**config.mk**
```make
export PLATFORM = asap7
export DESIGN_NAME = data_mem_arbiter
export DESIGN_NICKNAME = d
export VERILOG_FILES = /design/src/rtl/data_mem_arbiter_pkg.sv /design/src/rtl/data_mem_arbiter_rr_arb2.sv /design/src/rtl/data_mem_arbiter.sv
export SDC_FILE = /design/constraint.sdc
export NUM_CORES = 1
export LEC_CHECK = 0
export BUFFER_PORTS_ARGS = -buffer_cell BUFx2_ASAP7_75t_R
export CAP_MARGIN = 30
export CORE_AREA = 2.5 2.5 14 14.2
export CORNER = TC
export CTS_BUF_LIST = BUFx16f_ASAP7_75t_R
export DETAILED_ROUTE_END_ITERATION = 6
export DIE_AREA = 0 0 16.5 16.7
export GPL_ROUTABILITY_DRIVEN = 0
export HOLD_SLACK_MARGIN = 15.0
export PLACE_DENSITY = 0.82
export REMOVE_ABC_BUFFERS = 1
export SYNTH_ARGS = -nofsm -noshare
export SYNTH_HDL_FRONTEND = slang
export SYNTH_SLANG_ARGS = --single-unit
```
**constraint.sdc**
```tcl
# times in ps, capacitances in fF
create_clock -name clk -period 420 [get_ports clk]
set_input_delay 84 -clock clk [delete_from_list [all_inputs] [get_ports clk]]
set_output_delay 84 -clock clk [all_outputs]
set_load 3 [all_outputs]
```
**src/rtl/data_mem_arbiter_pkg.sv**
```systemverilog
// -----------------------------------------------------------------------------
// data_mem_arbiter_pkg
// Shared definitions for the Data_Mem arbiter slice: default geometry,
// requester IDs (used as bit positions in the 2-bit request/grant vectors),
// clear-FSM state encoding and the round-robin pick helper.
// -----------------------------------------------------------------------------
package data_mem_arbiter_pkg;

    localparam int DEF_ADDR_W = 8;
    localparam int DEF_DATA_W = 64;
    localparam int DEF_RD_LAT = 1;

    // Requester IDs; also the bit index inside {host, cpu} vectors.
    localparam logic REQ_CPU  = 1'b0;
    localparam logic REQ_HOST = 1'b1;

    typedef enum logic {
        ST_IDLE  = 1'b0,
        ST_CLEAR = 1'b1
    } clr_state_t;

    // One-hot pick between two requesters. ptr names the owner that wins a
    // contested cycle; an uncontested request always wins.
    function automatic logic [1:0] rr_pick(input logic [1:0] req, input logic ptr);
        logic [1:0] pick;
        if (req == 2'b11) begin
            pick = ptr ? 2'b10 : 2'b01;
        end else begin
            pick = req;
        end
        return pick;
    endfunction

endpackage

```
**src/rtl/data_mem_arbiter_rr_arb2.sv**
```systemverilog
// -----------------------------------------------------------------------------
// rr_arb2
// Two-way round-robin arbiter with its own pointer flop. The winner is
// offered combinationally on win_o; the parent decides whether the grant is
// actually issued (take_i). The pointer only moves when a contested grant is
// taken, and then it moves to the loser.
// Ports:
//   clk_i   clock
//   rst_ni  async reset, active low (pointer -> CPU)
//   req_i   {host, cpu} requests
//   take_i  parent issued the grant offered on win_o this cycle
//   win_o   one-hot winner {host, cpu}
// -----------------------------------------------------------------------------
module rr_arb2
    import data_mem_arbiter_pkg::*;
(
    input  logic       clk_i,
    input  logic       rst_ni,
    input  logic [1:0] req_i,
    input  logic       take_i,
    output logic [1:0] win_o
);

    logic ptr_q;
    logic ptr_d;

    assign win_o = rr_pick(req_i, ptr_q);

    always_comb begin
        ptr_d = ptr_q;
        if (take_i && (req_i == 2'b11)) begin
            ptr_d = ~ptr_q;
        end
    end

    always_ff @(posedge clk_i or negedge rst_ni) begin
        if (!rst_ni) begin
            ptr_q <= REQ_CPU;
        end else begin
            ptr_q <= ptr_d;
        end
    end

endmodule

```
**src/rtl/data_mem_arbiter.sv**
```systemverilog
// -----------------------------------------------------------------------------
// data_mem_arbiter
// Sole owner of the dual-port Data_Mem (port A write, port B read, registered
// read of RD_LAT cycles). Shares it between the CPU MEM stage (c_*) and the
// host/debug interface (h_*), and runs a zero-fill CLEAR sequence on request.
// Ports:
//   clk, rst_n                     clock, async active-low reset
//   c_req/c_we/c_addr/c_wdata      CPU request (held until c_gnt)
//   c_gnt, c_rvalid, c_rdata       CPU grant (comb), read return
//   h_*                            same set for the host requester
//   clr_start                      pulse: zero every word
//   clr_busy, clr_done             clear in progress, completion pulse
//   mem_addra/mem_dina/mem_wea     Data_Mem write port
//   mem_addrb/mem_doutb            Data_Mem read port
//
// state    | meaning
// ---------+-----------------------------------------------------------
// ST_IDLE  | normal arbitration, grants issued combinationally
// ST_CLEAR | writing zero to address cnt_q each cycle, no grants
// -----------------------------------------------------------------------------
module data_mem_arbiter
    import data_mem_arbiter_pkg::*;
#(
    parameter int ADDR_W = DEF_ADDR_W,
    parameter int DATA_W = DEF_DATA_W,
    parameter int RD_LAT = DEF_RD_LAT
) (
    input  logic              clk,
    input  logic              rst_n,
    input  logic              c_req,
    input  logic              c_we,
    input  logic [ADDR_W-1:0] c_addr,
    input  logic [DATA_W-1:0] c_wdata,
    output logic              c_gnt,
    output logic              c_rvalid,
    output logic [DATA_W-1:0] c_rdata,
    input  logic              h_req,
    input  logic              h_we,
    input  logic [ADDR_W-1:0] h_addr,
    input  logic [DATA_W-1:0] h_wdata,
    output logic              h_gnt,
    output logic              h_rvalid,
    output logic [DATA_W-1:0] h_rdata,
    input  logic              clr_start,
    output logic              clr_busy,
    output logic              clr_done,
    output logic [ADDR_W-1:0] mem_addra,
    output logic [DATA_W-1:0] mem_dina,
    output logic              mem_wea,
    output logic [ADDR_W-1:0] mem_addrb,
    input  logic [DATA_W-1:0] mem_doutb
);

    clr_state_t        state_q;
    logic [ADDR_W-1:0] cnt_q;
    logic              clr_done_q;

    logic [1:0]        wr_req;
    logic [1:0]        rd_req;
    logic [1:0]        wr_win;
    logic [1:0]        rd_win;
    logic [1:0]        wr_gnt;
    logic [1:0]        rd_gnt;
    logic              wr_take;
    logic              rd_take;
    logic              grant_ok;
    logic              collide;
    logic [ADDR_W-1:0] wr_addr;
    logic [ADDR_W-1:0] rd_addr;

    logic [RD_LAT-1:0] rv_q;
    logic [RD_LAT-1:0] rtag_q;

    assign wr_req = {h_req & h_we,  c_req & c_we};
    assign rd_req = {h_req & ~h_we, c_req & ~c_we};

    // clr_start takes priority over both requesters in the cycle it arrives.
    assign grant_ok = (state_q == ST_IDLE) && !clr_start;

    rr_arb2 u_arb_wr (
        .clk_i  (clk),
        .rst_ni (rst_n),
        .req_i  (wr_req),
        .take_i (wr_take),
        .win_o  (wr_win)
    );

    rr_arb2 u_arb_rd (
        .clk_i  (clk),
        .rst_ni (rst_n),
        .req_i  (rd_req),
        .take_i (rd_take),
        .win_o  (rd_win)
    );

    assign wr_addr = wr_win[REQ_HOST] ? h_addr : c_addr;
    assign rd_addr = rd_win[REQ_HOST] ? h_addr : c_addr;

    // Read and write to the same word in one cycle: the write goes first and
    // the read is held off, so the BRAM never sees an A/B address collision.
    assign collide = (|wr_win) && (|rd_win) && (wr_addr == rd_addr);

    assign wr_gnt  = grant_ok ? wr_win : 2'b00;
    assign rd_gnt  = (grant_ok && !collide) ? rd_win : 2'b00;
    assign wr_take = |wr_gnt;
    assign rd_take = |rd_gnt;

    assign c_gnt = wr_gnt[REQ_CPU]  | rd_gnt[REQ_CPU];
    assign h_gnt = wr_gnt[REQ_HOST] | rd_gnt[REQ_HOST];

    always_comb begin
        mem_wea   = 1'b0;
        mem_addra = '0;
        mem_dina  = '0;
        mem_addrb = rd_take ? rd_addr : '0;
        if (state_q == ST_CLEAR) begin
            mem_wea   = 1'b1;
            mem_addra = cnt_q;
        end else if (wr_take) begin
            mem_wea   = 1'b1;
            mem_addra = wr_addr;
            mem_dina  = wr_gnt[REQ_HOST] ? h_wdata : c_wdata;
        end
    end

    always_ff @(posedge clk or negedge rst_n) begin
        if (!rst_n) begin
            state_q    <= ST_IDLE;
            cnt_q      <= '0;
            clr_done_q <= 1'b0;
        end else begin
            clr_done_q <= 1'b0;
            case (state_q)
                ST_IDLE: begin
                    if (clr_start) begin
                        state_q <= ST_CLEAR;
                    end
                end
                ST_CLEAR: begin
                    // Counter wraps to 0 naturally after the last address.
                    cnt_q <= cnt_q + 1'b1;
                    if (cnt_q == {ADDR_W{1'b1}}) begin
                        state_q    <= ST_IDLE;
                        clr_done_q <= 1'b1;
                    end
                end
                default: state_q <= ST_IDLE;
            endcase
        end
    end

    assign clr_busy = (state_q == ST_CLEAR);
    assign clr_done = clr_done_q;

    // Tag pipe tracks which requester owns the data arriving on mem_doutb.
    always_ff @(posedge clk or negedge rst_n) begin
        if (!rst_n) begin
            rv_q   <= '0;
            rtag_q <= '0;
        end else begin
            rv_q[0]   <= rd_take;
            rtag_q[0] <= rd_gnt[REQ_HOST];
            for (int i = 1; i < RD_LAT; i++) begin
                rv_q[i]   <= rv_q[i-1];
                rtag_q[i] <= rtag_q[i-1];
            end
        end
    end

    assign c_rvalid = rv_q[RD_LAT-1] && (rtag_q[RD_LAT-1] == REQ_CPU);
    assign h_rvalid = rv_q[RD_LAT-1] && (rtag_q[RD_LAT-1] == REQ_HOST);
    assign c_rdata  = c_rvalid ? mem_doutb : '0;
    assign h_rdata  = h_rvalid ? mem_doutb : '0;

endmodule

```
==> results of run 1 <==
-- cells in the mapped netlist, drive strengths merged (3+ instances only) --
library cell   n  area share (%)
XNOR2          9             3.1
AO21          21             3.9
AND2          81              15
DFFASRHQN     14              11
OR3           69              13
OA211         69              17
XOR2           5             1.7
OR4            3            0.65
BUF           55             8.6
NOR2           5            0.93
INV           24             2.2
NAND2          4            0.74
OR2            3            0.56
OA21           3            0.65
AND3          84              16
AO22          12             3.4
-- kinds of logic after synthesis --
family / count (synthesis)
and+or+nand+nor: 249
other: 1
DFF: 14
buffers and inverters: 79
AOI/OAI and AO/OA: 112
xor gates and xnor gates: 14
-- state kept, by name, indices dropped and copies added, names as in the netlist --
name	flops
rv_q	1
u_arb_rd.ptr_q	1
cnt_q	8
clr_busy	1
rtag_q	1
u_arb_wr.ptr_q	1
clr_done	1
-- per-layer routing --
metal / vias to the layer above / share of wire, %
M7: - / 0
M6: 0 / 0
M5: 2 / 15
M4: 282 / 22
M3: 750 / 38
M2: 3128 / 24
M1: 2514 / -
-- final timing paths --
path / depth (start not counted) / start / endpoint / slack (ps)
setup / recovery: 7 / u_arb_rd.ptr_q / h_gnt / 0.8
setup reg to reg: 8 / u_arb_rd.ptr_q / rv_q / 104
hold / removal: 1 / rst_n / cnt_q[6] / 53
hold reg to reg: 1 / cnt_q[7] / clr_done / 63
max in group asynchronous: 1 / rst_n / rv_q / 348
min in group clk: 1 / cnt_q[7] / clr_done / 63
-- repair_timing --
item,in CTS,in global routing
endpoints found under the hold margin,0,0
setup endpoints to repair,10,11
cloned,1,0
setup buffers,0,2
pin swaps,4,10
resized for setup,7,11
-- final cells by class --
cell class / instances / area share (%)
Clock buffer: 3 / 1.17
Clock inverter: 1 / 0.0710
Tap cell: 84 / 2.98
Sequential cell: 14 / 6.46
Inverter: 24 / 1.31
Tie cell: 14 / 0.746
Timing Repair Buffer: 458 / 42.2
Multi-Input combinational cell: 376 / 45.1
-- per-stage QoR --
stage          area, sq um  instances  power [mW]
5_1_grt               82.1        974       0.168
3_3_place_gp          80.3        967      0.0929
4_1_cts               81.6        972       0.162
6_report              82.1        974       0.163
2_1_floorplan         43.7        427      0.0480
3_5_place_dp          80.3        967      0.0936
-- power breakdown --
part           switching, mW  internal (mW)  leakage, nW
Clock                 0.0178         0.0499         1.59
Sequential                 0         0.0272         2.39
Combinational         0.0286         0.0392         93.4
==> results.yml, run 1 <==
status:
  status: "finished, final reports clean"
yosys:
  syn-cell-area_sq_um: 47.3
  synth_cell_types: 24
  synth_compound_area_share_pct: 26.8
  ys.flop_type: "DFFASRHQNx1"
  avgSynthCellArea_sq_um: 0.101
  synth_simple_gate_area_share_pct: 46.2
  synth_comb_area_leader: "simple AND/OR/NAND/NOR gates"
  yosys_warnings: 1
  synth_cells: 469
  synth_adder_area_share_pct: 0
  ys_seq_elements: 14
  yosys.area_share.xor_xnor_pct: 4.75
  seq_area_frac_synth_pct: 11.2
  synthArstFlopShare_pct: 100
worst_setup_path:
  max_stage_delay_ps: 62
  worstPathRequired_ps: 336
  worstPathArrival_ps: 335
  crit_family: "simple AND/OR/NAND/NOR gates"
  crit_chain: "INVx1 > OR3x2 > OA211x2 > OR4x1 > OR4x2 > AO22x2 > BUFx6f"
  worst-setup-path-type: "flop to output pin"
  path_buf_inv: 2
  endpoint_kind: "output pin"
  cp_slowest_cell: "DFFASRHQNx1"
  worstPathMaxFanout: 6
  start_kind: "flop"
global_routing:
  grtUsageTotal_pct: 11.9
  grt_util_m4_pct: 11.9
  grt_pass1_wl_mm: 4.00
  grt-ovfl-total: 0
  busiest_layer: "M3"
  grt_pass1_vias: 6018
  grtUsagem2_pct: 17.9
  grt_max_degree: 74
  use_m3_pct: 20.4
detailed_routing:
  m4_length_um: 662
  vias_per_cell: 6.85
  ant_nets: 0
  num_vias: 6676
  drtIter0Drc: 274
  wl_mm: 2.95
  wl_per_cell_um: 3.02
  firstDrtPassIters: 4
  wl_m2_um: 696
  wl_m3_mm: 1.13
  drc: 0
floorplanning:
  die_w_um: 16.5
  row_count: 42
  initial_utilization_pct: 36.4
  die_h_um: 16.7
  core_sq_um: 130
  io_pins: 430
  die_area_sq_um: 276
sta:
  fin_skew_ps: 1.48
  hold_viol_final: 0
  grt_setup_unrepaired: "true"
  hold_slack_ps: 53.3
  timing.fmax_ghz: 2.39
  drv_slew: 0
  layout_min_cycle_time_ps: 419
  setup_viol_count_final: 0
  max_slew_margin_pct: 49.9
  setup_slack_ps: 0.811
  tightest_slew_ps: 160
  fin_crit_sh_pct: 99.8
  fin_setup_tns_ps: 0
placed_design:
  place_ws_ps: -28.2
  io_buffers: 429
  dp_hpwl_mm: 2.58
cts:
  cts_hold_buf: 0
  cts_tree: "done"
  cts_num_sinks: 14
  clk_latency_ps: 36
  cts_max_level: 1
  numCtsBuffers: 3
  root_buffer: "BUFx16f"
  clkTransAtPathRegs_ps: 9
  clk_path_buf_depth: 2
worst_hold_path:
  hold_path.class: "input pin to asynchronous set/reset pin"
pwr:
  ir_worst_vdd_mv: 1.85
  power.leakage_nw: 97.3
  cellPowerDensity_nw_per_um2: 1980
cells_and_area:
  fillers: 766
  drive_gt1_share_pct: 71.8
  area_delta_synth_final_pct: 73.7
  utilization_pct: 63.2
  final_common_cell: "BUFx2"
  nets: 1106
  register_area_sq_um: 5.31
  antenna_cells: 0
  multi_input_area_sq_um: 37.0
  final_cell_mix: "BUFx2 (418), AND3x1 (84), AND2x2 (80)"
run:
  drv_cap: 0
Note: power is estimated with default switching activity, not from simulation.
==> run 2: changes to the inputs <==
--- a/config.mk
+++ b/config.mk
@@ -14,7 +14,7 @@
 export DIE_AREA = 0 0 16.5 16.7
 export GPL_ROUTABILITY_DRIVEN = 0
 export HOLD_SLACK_MARGIN = 15.0
-export PLACE_DENSITY = 0.82
+export PLACE_DENSITY_LB_ADDON = 0.15
 export REMOVE_ABC_BUFFERS = 1
 export SYNTH_ARGS = -nofsm -noshare
 export SYNTH_HDL_FRONTEND = slang
==> constraint.sdc (replaced) <==
# times in ps, capacitances in fF
create_clock -name clk -period 420 [get_ports clk]
set_input_delay 0 -clock clk [delete_from_list [all_inputs] [get_ports clk]]
set_output_delay 0 -clock clk [all_outputs]
set_load 3 [all_outputs]
==> run 2 against run 1 <==
Against the previous run: die area unchanged; worst hold slack got worse by 37 ps; non-clock buffer count decreased by 19; largest cell class unchanged; clock skew barely moved; sequential share of layout area rose by 0.22 points.
==> results.yml, run 2 (synthesis gave the netlist of run 1 again) <==
worst_setup_path:
  start_kind: "flop"
  worstPathArrival_ps: 385
  path_common_cell: "OR4x1"
  max_stage_delay_ps: 69
  rr_startpoint: "u_arb_rd.ptr_q"
  worst-setup-path-type: "flop to output pin"
  crit_chain: "INVx1 > OR3x2 > OA211x2 > OR4x1 > OR4x1 > AO22x2 > BUFx2"
  endpoint_kind: "output pin"
  worstPathRequired_ps: 420
  crit_start: "u_arb_rd.ptr_q"
  cp_slowest_cell: "OR4x1"
  worstPathMaxFanout: 15
run:
  drv_cap: 0
pwr:
  cellPowerDensity_nw_per_um2: 2010
  internal_power_uw: 113
  power.leakage_nw: 91.2
  p_sw_uw: 45.9
  p_comb_share_pct: 40.6
  swShare_pct: 28.8
  power.share.clock_pct: 42.4
  p_seq_share_pct: 17.1
  ir_worst_vdd_mv: 2.56
cells_and_area:
  finalNonFillerCells: 954
  final_cell_mix: "BUFx2 (432), AND3x1 (84), AND2x2 (81)"
  final_common_cell: "BUFx2"
  area_delta_synth_final_pct: 67.9
  regMostFlops: "cnt_q"
  antenna_cells: 0
  nets: 1086
  fillers: 730
  largest_reg_flops: 8
  drive_gt1_share_pct: 70.9
floorplanning:
  io_pins: 430
  die_w_um: 16.5
  initial_utilization_pct: 36.4
  row_count: 42
  core_sq_um: 130
  die_h_um: 16.7
  die_area_sq_um: 276
detailed_routing:
  wl_per_cell_um: 3.33
  drc: 0
  vias_per_cell: 7.12
  ant_nets: 0
  num_vias: 6792
  wl_mm: 3.18
  firstDrtPassIters: 4
  drtIter0Drc: 329
cts:
  cts_tree: "done"
  cts_num_sinks: 14
  cts_max_level: 1
  clkTransAtPathRegs_ps: 9
  postCtsSetupRepairBufs: 0
  numCtsBuffers: 3
  root_buffer: "BUFx16f"
  clk_latency_ps: 36
  clk_path_buf_depth: 2
worst_hold_path:
  hold_path.class: "input pin to asynchronous set/reset pin"
global_routing:
  grtUsageTotal_pct: 12.9
  grt_max_degree: 70
  grt_pass1_vias: 6096
  grt-ovfl-total: 0
  grt_pass1_wl_mm: 4.28
sta:
  layout_min_cycle_time_ps: 385
  setup_viol_count_final: 0
  drv_slew: 0
  fin_crit_sh_pct: 91.8
  hold_viol_final: 0
  max_slew_margin_pct: 30.0
  fin_setup_tns_ps: 0
  tightest_slew_ps: 224
  timing.fmax_ghz: 2.59
  fin_skew_ps: 1.44
  grt_setup_unrepaired: "false"
  setup_slack_ps: 34.6
placed_design:
  dp_hpwl_mm: 2.81
  dp.cells: 947
  place_ws_ps: 75.8
  io_buffers: 429
status:
  status: "finished, final reports clean"
## run 2: critical path, delay by kind of cell (launching register included)
family / cells / cell delay (ps)
AO/OA/AOI/OAI: 2 / 91
buffers and inverters: 2 / 36
flip-flops: 1 / 64
AND/OR/NAND/NOR: 3 / 155
## run 2: what timing repair did
action | in CTS | in global routing
endpoints found under the hold margin | 14 | 0
hold buffers | 3 | 0
endpoints found under the setup margin | 0 | 0
resized for setup | 0 | 0
## run 2: final cells by class
class	instances	area, sq um	area share (%)
Clock buffer	3	0.962	1.21
Timing Repair Buffer	439	32.1	40.5
Tap cell	84	2.45	3.09
Sequential cell	14	5.31	6.69
Tie cell	14	0.612	0.772
Inverter	24	1.06	1.34
Clock inverter	1	0.0583	0.0735
Multi-Input combinational cell	375	36.8	46.4
## run 2: path summary, 6_finish.rpt
path | slack (ps) | end | depth (start not counted)
worst max-delay path | 35 | h_gnt | 7
worst max register to register | 94 | rtag_q | 6
max in group asynchronous | 386 | cnt_q[0] | 4
min in group clk | 19 | clr_busy | 4
worst min register to register | 64 | clr_done | 1
worst min-delay path | 16 | clr_busy | 4
## run 2: power groups by stage
stage / combinational, mW / sequential [mW] / clock, mW
after global routing: 0.0672 / 0.0272 / 0.0693
after global placement: 0.0624 / 0.0276 / 0
after CTS: 0.0640 / 0.0272 / 0.0679
after floorplan: 0.0204 / 0.0276 / 0
final: 0.0646 / 0.0272 / 0.0675
after detailed placement: 0.0633 / 0.0276 / 0
## run 2: stage by stage
step / area [sq um] / utilization (%) / hold WS, ps / total power, mW
floorplan: 43.7 / - / -21.2 / 0.0480
global placement: 78.1 / 60.2 / 8.18 / 0.0900
detailed placement: 78.1 / 60.2 / 8.36 / 0.0909
CTS: 79.3 / 61.1 / 17.4 / 0.159
global route: 79.3 / 61.1 / 19.2 / 0.164
finish: 79.3 / 61.1 / 16.5 / 0.159
## run 2: layer usage
metal  GRT usage, %  routed length (um)  vias up
M7                0                   0        -
M4             12.7                 720      278
M1                -                   -     2471
M6                0                   0        0
M5             8.73                 412        0
M2             18.9                 745     3274
M3             23.9                1300      769
==> run 3: changes to the inputs <==
--- a/config.mk
+++ b/config.mk
@@ -10,6 +10,7 @@
 export CORE_AREA = 2.5 2.5 14 14.2
 export CORNER = TC
 export CTS_BUF_LIST = BUFx16f_ASAP7_75t_R
+export CTS_CLUSTER_DIAMETER = 30
 export DETAILED_ROUTE_END_ITERATION = 6
 export DIE_AREA = 0 0 16.5 16.7
 export GPL_ROUTABILITY_DRIVEN = 0
==> constraint.sdc (replaced) <==
# times in ps, capacitances in fF
create_clock -name clk -period 394 [get_ports clk]
set_input_delay 0 -clock clk [delete_from_list [all_inputs] [get_ports clk]]
set_output_delay 0 -clock clk [all_outputs]
set_load 3 [all_outputs]
==> run 3 against run 2 <==
Against the previous run: clock skew rose by 0.23 ps; combinational power rose by 6.5%; cell area rose by 0.35%; critical endpoint unchanged; die area did not move; critical path type unchanged; non-clock buffer count rose by 1; highest routed layer unchanged.
==> results.yml, run 3 (synthesis gave the netlist of run 1 again) <==
cts:
  postCtsSetupRepairBufs: 0
  cts_max_level: 1
  root_buffer: "BUFx16f"
  clk_path_buf_depth: 2
  cts_tree: "done"
  cts_num_sinks: 14
  clk_latency_ps: 35
  numCtsBuffers: 3
  clkTransAtPathRegs_ps: 9
global_routing:
  grt-ovfl-total: 0
  grt_pass1_vias: 5925
  grt_max_degree: 66
  grt_pass1_wl_mm: 4.25
  grtUsageTotal_pct: 12.9
worst_setup_path:
  r2r_end: "rtag_q"
  worstPathRequired_ps: 394
  r2r_slack_ps: 74
  worstPathArrival_ps: 380
  start_kind: "flop"
  worstPathMaxFanout: 15
  rr_startpoint: "u_arb_rd.ptr_q"
  endpoint_kind: "output pin"
  r2r_cells: 6
  worst-setup-path-type: "flop to output pin"
sta:
  timing.fmax_ghz: 2.63
  fin_setup_tns_ps: 0
  setup_viol_count_final: 0
  tightest_slew_ps: 231
  fin_crit_sh_pct: 96.4
  fin_skew_ps: 1.67
  hold_viol_final: 0
  drv_slew: 0
  setup_slack_ps: 14.2
  max_slew_margin_pct: 27.7
  grt_setup_unrepaired: "false"
  layout_min_cycle_time_ps: 380
detailed_routing:
  drtIter0Drc: 242
  ant_nets: 0
  drc: 0
  m4_length_um: 697
  wl_m2_um: 767
  wl_mm: 3.20
  num_vias: 6785
  firstDrtPassIters: 4
  wl_m3_mm: 1.32
  wl_per_cell_um: 3.35
  vias_per_cell: 7.10
status:
  status: "finished, final reports clean"
cells_and_area:
  drive_gt1_share_pct: 71.1
  stdcell_area_sq_um: 79.6
  antenna_cells: 0
  final_cell_mix: "BUFx2 (432), AND3x1 (84), AND2x2 (81)"
  final_common_cell: "BUFx2"
  fillers: 769
  nets: 1087
  regMostFlops: "cnt_q"
  largest_reg_flops: 8
  multi_input_area_sq_um: 36.8
  utilization_pct: 61.3
  register_area_sq_um: 5.31
  area_delta_synth_final_pct: 68.5
pwr:
  cellPowerDensity_nw_per_um2: 2130
  power.leakage_nw: 92.1
  ir_worst_vdd_mv: 2.84
floorplanning:
  initial_utilization_pct: 36.4
  core_sq_um: 130
  die_area_sq_um: 276
  die_h_um: 16.7
  die_w_um: 16.5
  io_pins: 430
  row_count: 42
placed_design:
  place_ws_ps: 46.7
  io_buffers: 429
  dp_hpwl_mm: 2.82
  placed_cell_area_sq_um: 78.4
run:
  drv_cap: 0
worst_hold_path:
  hold_path.class: "input pin to asynchronous set/reset pin"
[run 3: changes by cell type in the layout (fill, tap and decap cells not counted), sizes merged]
cell	previous run	this run
BUF	442	443
[run 3: through the flow]
| step | total power [mW] | hold slack (ps) | instances |
|---|---|---|---|
| 3_3_place_gp | 0.0959 | 7.64 | 948 |
| 4_1_cts | 0.169 | 17.4 | 955 |
| 6_report | 0.169 | 16.4 | 955 |
| 2_1_floorplan | 0.0512 | -21.2 | 427 |
| 3_5_place_dp | 0.0967 | 8.37 | 948 |
| 5_1_grt | 0.174 | 20.4 | 955 |
[run 3: metal layers]
metal  share of wire, %  up-vias  track usage (%)
M4                   22      286             12.2
M7                    0        -                0
M5                   13        0             8.99
M2                   24     3268             19.7
M3                   41      758             23.5
M1                    -     2473                -
M6                    0        0                0
[run 3: worst max-delay path: stages, from the launching register on]
cell,delay (ps)
DFFASRHQNx1,64
INVx1,12
OR3x2,52
OA211x2,49
OR4x1,34
OR4x2,66
AO22x2,38
BUFx2,24
[run 3: how the worst max path moves through the flow]
| stage | startpoint | to | slack [ps] |
|---|---|---|---|
| finish | u_arb_rd.ptr_q | h_gnt | 14 |
| global route | u_arb_rd.ptr_q | h_gnt | 8 |
| CTS | u_arb_rd.ptr_q | h_gnt | 8 |
| detailed placement | u_arb_rd.ptr_q | h_gnt | 47 |
| global placement | u_arb_rd.ptr_q | h_gnt | 51 |
| floorplan | rtag_q | h_rdata[0] | -119 |
[run 3: final cells by class]
type / count / share of cell area, %
Multi-Input combinational cell: 375 / 46.2
Timing Repair Buffer: 440 / 40.7
Sequential cell: 14 / 6.67
Tap cell: 84 / 3.08
Inverter: 24 / 1.34
Clock buffer: 3 / 1.21
Tie cell: 14 / 0.769
Clock inverter: 1 / 0.0732
[run 3: report_power, final]
part	internal, mW	switching, mW	total [mW]
Combinational	0.0387	0.0300	0.0688
Clock	0.0532	0.0183	0.0715
Sequential	0.0290	0	0.0290
Total	0.121	0.0483	0.169
[run 3: timing repair]
item                                    CTS  global route
endpoints found under the setup margin    0             1
gates resized for setup                   0             1
endpoints found under the hold margin    14             0
hold buffers                              3             0
